**config.mk**
```make
export PLATFORM = ihp-sg13g2
export DESIGN_NAME = pattern_sched
export DESIGN_NICKNAME = d
export VERILOG_FILES = /design/src/rtl/pattern_sched_pkg.sv /design/src/rtl/pattern_sched_rr_arbiter.sv /design/src/rtl/pattern_sched.sv
export SDC_FILE = /design/constraint.sdc
export NUM_CORES = 1
export LEC_CHECK = 0
export ABC_AREA = 1
export BUFFER_PORTS_ARGS = -buffer_cell sg13g2_buf_4
export CELL_PAD_IN_SITES_DETAIL_PLACEMENT = 1
export CELL_PAD_IN_SITES_GLOBAL_PLACEMENT = 1
export CORE_UTILIZATION = 48
export CTS_CLUSTER_DIAMETER = 40
export DETAILED_ROUTE_END_ITERATION = 16
export PLACE_DENSITY = 0.84
export SYNTH_ARGS = -nofsm -noshare
export SYNTH_HDL_FRONTEND = slang
export SYNTH_SLANG_ARGS = --single-unit
```
**constraint.sdc**
```tcl
create_clock -name clk_i -period 3.51 [get_ports clk_i]
set_input_delay 0.1755 -clock clk_i [delete_from_list [all_inputs] [get_ports clk_i]]
set_output_delay 0.1755 -clock clk_i [all_outputs]
set_load 0.05 [all_outputs]
```
**src/rtl/pattern_sched_pkg.sv**
```systemverilog
// Shared constants, context type and helpers for the pattern_sched channel scheduler.
package pattern_sched_pkg;

  localparam int PLEN_DEF = 5;
  localparam logic [PLEN_DEF-1:0] PATTERN_DEF = 5'b01101;

  // Context fields are sized for the largest supported pattern (16 bits).
  localparam int SH_MAX = 16;
  localparam int FC_W   = 5;

  typedef struct packed {
    logic [SH_MAX-1:0] sh;
    logic [FC_W-1:0]   fc;
  } ctx_t;

  function automatic int ch_width(input int n);
    return (n > 1) ? $clog2(n) : 1;
  endfunction

endpackage

```
**src/rtl/pattern_sched_rr_arbiter.sv**
```systemverilog
// Round-robin arbiter: first unmasked requester at or after ptr wins, one-hot grant plus index.
module rr_arbiter
  import pattern_sched_pkg::*;
#(
  parameter int N = 4,
  parameter int W = ch_width(N)
) (
  input  logic [N-1:0] req,
  input  logic [N-1:0] mask,
  input  logic [W-1:0] ptr,
  output logic [N-1:0] gnt,
  output logic [W-1:0] idx,
  output logic         any
);

  logic [W:0]   pos;
  logic [W-1:0] sel;

  // Scan channels starting at ptr, wrapping modulo N; first eligible one is granted.
  always_comb begin
    gnt = '0;
    idx = '0;
    any = 1'b0;
    pos = '0;
    sel = '0;
    for (int i = 0; i < N; i++) begin
      pos = {1'b0, ptr} + (W+1)'(i);
      if (pos >= (W+1)'(N)) begin
        pos = pos - (W+1)'(N);
      end else begin
        pos = pos;
      end
      sel = pos[W-1:0];
      if (!any && req[sel] && !mask[sel]) begin
        any      = 1'b1;
        gnt[sel] = 1'b1;
        idx      = sel;
      end else begin
        any = any;
      end
    end
  end

endmodule

```
**src/rtl/pattern_sched.sv**
```systemverilog
// Shared serial pattern detector time-multiplexed over NCH channels with a per-channel context bank.
// Define PATTERN_SCHED_OVERLAP_EN to keep the fill count on a hit so overlapping matches are reported.
module pattern_sched
  import pattern_sched_pkg::*;
#(
  parameter int                NCH     = 4,
  parameter int                PLEN    = PLEN_DEF,
  parameter logic [PLEN-1:0]   PATTERN = PATTERN_DEF
) (
  input  logic                     clk_i,
  input  logic                     rst_ni,
  input  logic [NCH-1:0]           req_i,
  input  logic [NCH-1:0]           d_i,
  input  logic [NCH-1:0]           flush_i,
  output logic [NCH-1:0]           ack_o,
  output logic                     det_valid_o,
  output logic [$clog2(NCH)-1:0]   det_ch_o,
  output logic                     det_o
);

  localparam int CW = ch_width(NCH);
  localparam logic [SH_MAX-1:0] SH_MASK = SH_MAX'((33'd1 << PLEN) - 33'd1);

  ctx_t            ctx_r [NCH];
  ctx_t            cur_s;
  ctx_t            nxt_s;
  logic [SH_MAX-1:0] sh_new_s;
  logic [FC_W-1:0] fc_inc_s;
  logic            hit_s;
  logic [NCH-1:0]  gnt_s;
  logic [CW-1:0]   gidx_s;
  logic            any_s;
  logic [CW-1:0]   ptr_r;
  logic            det_valid_r;
  logic [CW-1:0]   det_ch_r;
  logic            det_r;

  rr_arbiter #(.N(NCH), .W(CW)) u_arb (
    .req  (req_i),
    .mask (flush_i),
    .ptr  (ptr_r),
    .gnt  (gnt_s),
    .idx  (gidx_s),
    .any  (any_s)
  );

  // Grants are suppressed while reset is held so nothing is acknowledged but not consumed.
  assign ack_o = gnt_s & {NCH{rst_ni}};

  // Advance the granted channel's context by its bit and evaluate the match.
  always_comb begin
    cur_s    = ctx_r[gidx_s];
    sh_new_s = ((cur_s.sh << 1) | SH_MAX'(d_i[gidx_s])) & SH_MASK;
    if (cur_s.fc >= FC_W'(PLEN)) begin
      fc_inc_s = FC_W'(PLEN);
    end else begin
      fc_inc_s = cur_s.fc + 5'd1;
    end
    hit_s    = (fc_inc_s == FC_W'(PLEN)) && (sh_new_s == SH_MAX'(PATTERN));
    nxt_s.sh = sh_new_s;
`ifdef PATTERN_SCHED_OVERLAP_EN
    nxt_s.fc = fc_inc_s;
`else
    if (hit_s) begin
      nxt_s.fc = '0;
    end else begin
      nxt_s.fc = fc_inc_s;
    end
`endif
  end

  // Context bank write-back, round-robin pointer and registered result.
  always_ff @(posedge clk_i or negedge rst_ni) begin
    if (!rst_ni) begin
      for (int k = 0; k < NCH; k++) begin
        ctx_r[k] <= '0;
      end
      ptr_r       <= '0;
      det_valid_r <= 1'b0;
      det_ch_r    <= '0;
      det_r       <= 1'b0;
    end else begin
      for (int k = 0; k < NCH; k++) begin
        if (flush_i[k]) begin
          ctx_r[k] <= '0;
        end else if (gnt_s[k]) begin
          ctx_r[k] <= nxt_s;
        end else begin
          ctx_r[k] <= ctx_r[k];
        end
      end
      if (any_s) begin
        ptr_r <= (gidx_s == CW'(NCH-1)) ? '0 : gidx_s + CW'(1);
      end else begin
        ptr_r <= ptr_r;
      end
      det_valid_r <= any_s;
      det_ch_r    <= gidx_s;
      det_r       <= any_s & hit_s;
    end
  end

  assign det_valid_o = det_valid_r;
  assign det_ch_o    = det_ch_r;
  assign det_o       = det_r;

endmodule

```
==> results.json <==
{
  "grt_pass1_wl_mm": 13.8,
  "nFillCells": 593,
  "synth_area_sq_mm": 0.00383,
  "cts_resized": 0,
  "synth_warnings": 1,
  "r2r-start": "ptr_r[0]$_DFFE_PN0P_",
  "crit_fanout": 8,
  "grt_util_metal2_pct": 21.4,
  "chipHeight_microns": 124,
  "drc": 0,
  "fin_ws_ns": 0.870,
  "finalSetupTns_ns": 0,
  "clock_sinks": 34,
  "grt-ovfl-total": 0,
  "taps": 0,
  "relSlewSlack_pct": 83.4,
  "postCtsSetupRepairBufs": 0,
  "wl_per_cell_microns": 24.9,
  "synth_fp_nets": 314,
  "cp-startpoint": "ptr_r[0]$_DFFE_PN0P_",
  "num_antenna_cells": 0,
  "cts_hold_buf": 0,
  "cts.reportedPaths.clkPinSlew_ns": 0.04,
  "grt_setup_unrepaired": "false",
  "synth.distinct_cells": 22,
  "drive_gt1_share_pct": 14.9,
  "numPortBuffers": 21,
  "grt_pass1_vias": 2185,
  "grt_antenna_before_repair": 0,
  "pre_cts_slack_ns": 0.895,
  "row_count": 23,
  "h-tree-depth": 3,
  "antenna_left": 0,
  "core_area_sq_mm": 0.00772,
  "fanout_violations": 0,
  "maxSlewViolCount": 0,
  "grtUsagemetal3_pct": 12.2,
  "period_share_pct": 75.2,
  "grt_util_all_layers_pct": 8.10,
  "holdCritPathClass": "primary input to async pin",
  "place_inst": 328,
  "ys_seq_area_share_pct": 43.5,
  "areaGrowthSynthToFinish_pct": 12.5,
  "synthCells": 300,
  "grt_busiest_layer": "Metal2",
  "numCtsBuffers": 9,
  "cts_buffer_depth": 2,
  "fin_worst_skew_ns": 0.00662,
  "cts_root_buf": "buf_4",
  "layout.cells.non_filler": 343,
  "drt_iter0_markers": 77,
  "nets": 353,
  "multiInputGateArea_sq_mm": 0.00188,
  "hold_viol_final": 0,
  "dr_total_vias": 2042,
  "dp_hpwl_mm": 6.74,
  "min_period_ns": 2.64,
  "fmax_mhz": 379,
  "viasPerCell": 5.95,
  "worstSkewPairLatency_ns": 0.23,
  "final-seq-area_sq_mm": 0.00167,
  "use_metal4_pct": 0.0305,
  "critical_path_required_ns": 3.63,
  "crit_type": "register to register",
  "worst_pin_slew_ns": 0.416,
  "critPathArrivalTime_ns": 2.76,
  "ys_seq_elements": 34,
  "end_kind": "register",
  "setup_viol": 0,
  "synth_area_per_cell_sq_um": 12.8,
  "grt_max_degree": 9,
  "start_util_pct": 49.6,
  "status": "complete, no violations",
  "cts_tree": "built",
  "gp_congestion": 0.478,
  "cap_violations": 0,
  "io_pins": 22,
  "dieArea_sq_mm": 0.0155,
  "wirelength_mm": 8.55,
  "startpoint_type": "register",
  "die_w_microns": 124,
  "firstDrtPassIters": 4
}
-- worst max-delay path, cell delays in order (launching register included) --
cell and delay (ns):
dfrbpq_1 0.24, buf_1 0.22, nand3_1 0.16, nand3_1 0.07, nand2_1 0.08, nand2_1 0.05, nand3_1 0.27, nand2_2 0.16
buf_1 0.16, buf_1 0.16, buf_1 0.15, nand2_1 0.09, nand2_1 0.06, nand2b_1 0.07, nand2_1 0.04, nand2_1 0.08
a21oi_2 0.12, nor2_2 0.08, a21oi_2 0.12, nand2_1 0.09, nand2_1 0.04
-- logic make-up (layout without fill, tap and decap cells) --
group | after synthesis | after routing | synth area share [%]
compound gates | 29 | 29 | 7.57
xor+xnor | 1 | 1 | 0.379
buf+inv | 42 | 85 | 7.43
flops | 34 | 34 | 43.5
simple gates | 194 | 194 | 41.1
-- cells in the mapped netlist --
library cell	number	area share [%]
dfrbpq_1	34	43
nand2b_1	5	1.2
nor2b_2	1	0.33
a22oi_1	3	0.85
buf_8	2	1.2
buf_1	1	0.19
a21oi_2	4	1.5
xnor2_1	1	0.38
inv_1	33	4.7
o21ai_1	21	5.0
nor2_1	22	4.2
nand3b_1	2	0.66
nand3_1	45	11
buf_2	4	0.95
and2_1	1	0.24
nand2_1	99	19
nand2_2	11	3.1
nor2_2	3	0.85
a21oi_1	1	0.24
inv_2	2	0.38
nor3_1	2	0.47
nor2b_1	3	0.71
-- state kept, by name, summed over array words and instances (netlist names) --
register / cells
ctx_r: 28
det_ch_o: 2
ptr_r: 2
det_valid_o: 1
det_o: 1
-- metrics by stage --
step	util [%]	cell area, sq um	hold WS [ns]
after CTS	55.8	4310	0.130
final	55.8	4310	0.134
after global routing	55.8	4310	0.109
after global placement	53.7	4150	0.278
after floorplan	-	3830	0.266
after detailed placement	53.7	4150	0.281
-- cell usage in the layout (no fill, tap or decap) --
| cell type | instances |
|---|---|
| nor2b_2 | 1 |
| inv_1 | 39 |
| nand2b_1 | 5 |
| nand2_1 | 99 |
| nand2_2 | 11 |
| buf_1 | 14 |
| xnor2_1 | 1 |
| nor3_1 | 2 |
| and2_1 | 1 |
| nor2_2 | 3 |
| buf_4 | 30 |
| a22oi_1 | 3 |
| dfrbpq_1 | 34 |
| nand3_1 | 45 |
| inv_2 | 2 |
| nand3b_1 | 2 |
| a21oi_2 | 4 |
| a21oi_1 | 1 |
| o21ai_1 | 21 |
| nor2_1 | 22 |
| nor2b_1 | 3 |
-- layout make-up --
class | count | share of cell area, %
clock buffers | 9 | 3.03
inverters | 35 | 4.50
repair buffers | 35 | 9.43
clock inverters | 6 | 0.758
multi-input cells | 224 | 43.6
flip-flops and latches | 34 | 38.6
-- layer usage --
metal | part of all wire [%] | vias up | wire [microns]
Metal5 | 0 | - | 0
Metal4 | 2.1 | 0 | 180
Metal3 | 43 | 36 | 3720
Metal2 | 54 | 945 | 4650
Metal1 | - | 1061 | -
-- path summary, 6_finish.rpt --
path                                         endpoint  slack (ns)  cells after the start
min in group clk_i              ctx_r[22]$_DFFE_PN0P_        0.28                      4
worst min-delay path             ctx_r[6]$_DFFE_PN0P_        0.13                      1
max in group asynchronous        ctx_r[1]$_DFFE_PN0P_        2.87                      3
worst min register to register   ctx_r[7]$_DFFE_PN0P_        0.29                      2
worst max register to register  ctx_r[65]$_DFFE_PN0P_        0.87                     20
worst max-delay path            ctx_r[65]$_DFFE_PN0P_        0.87                     20
Power is left out: the tool's default activity adds up to more than one toggle a clock period on the data nets, which glitch-free logic cannot reach.
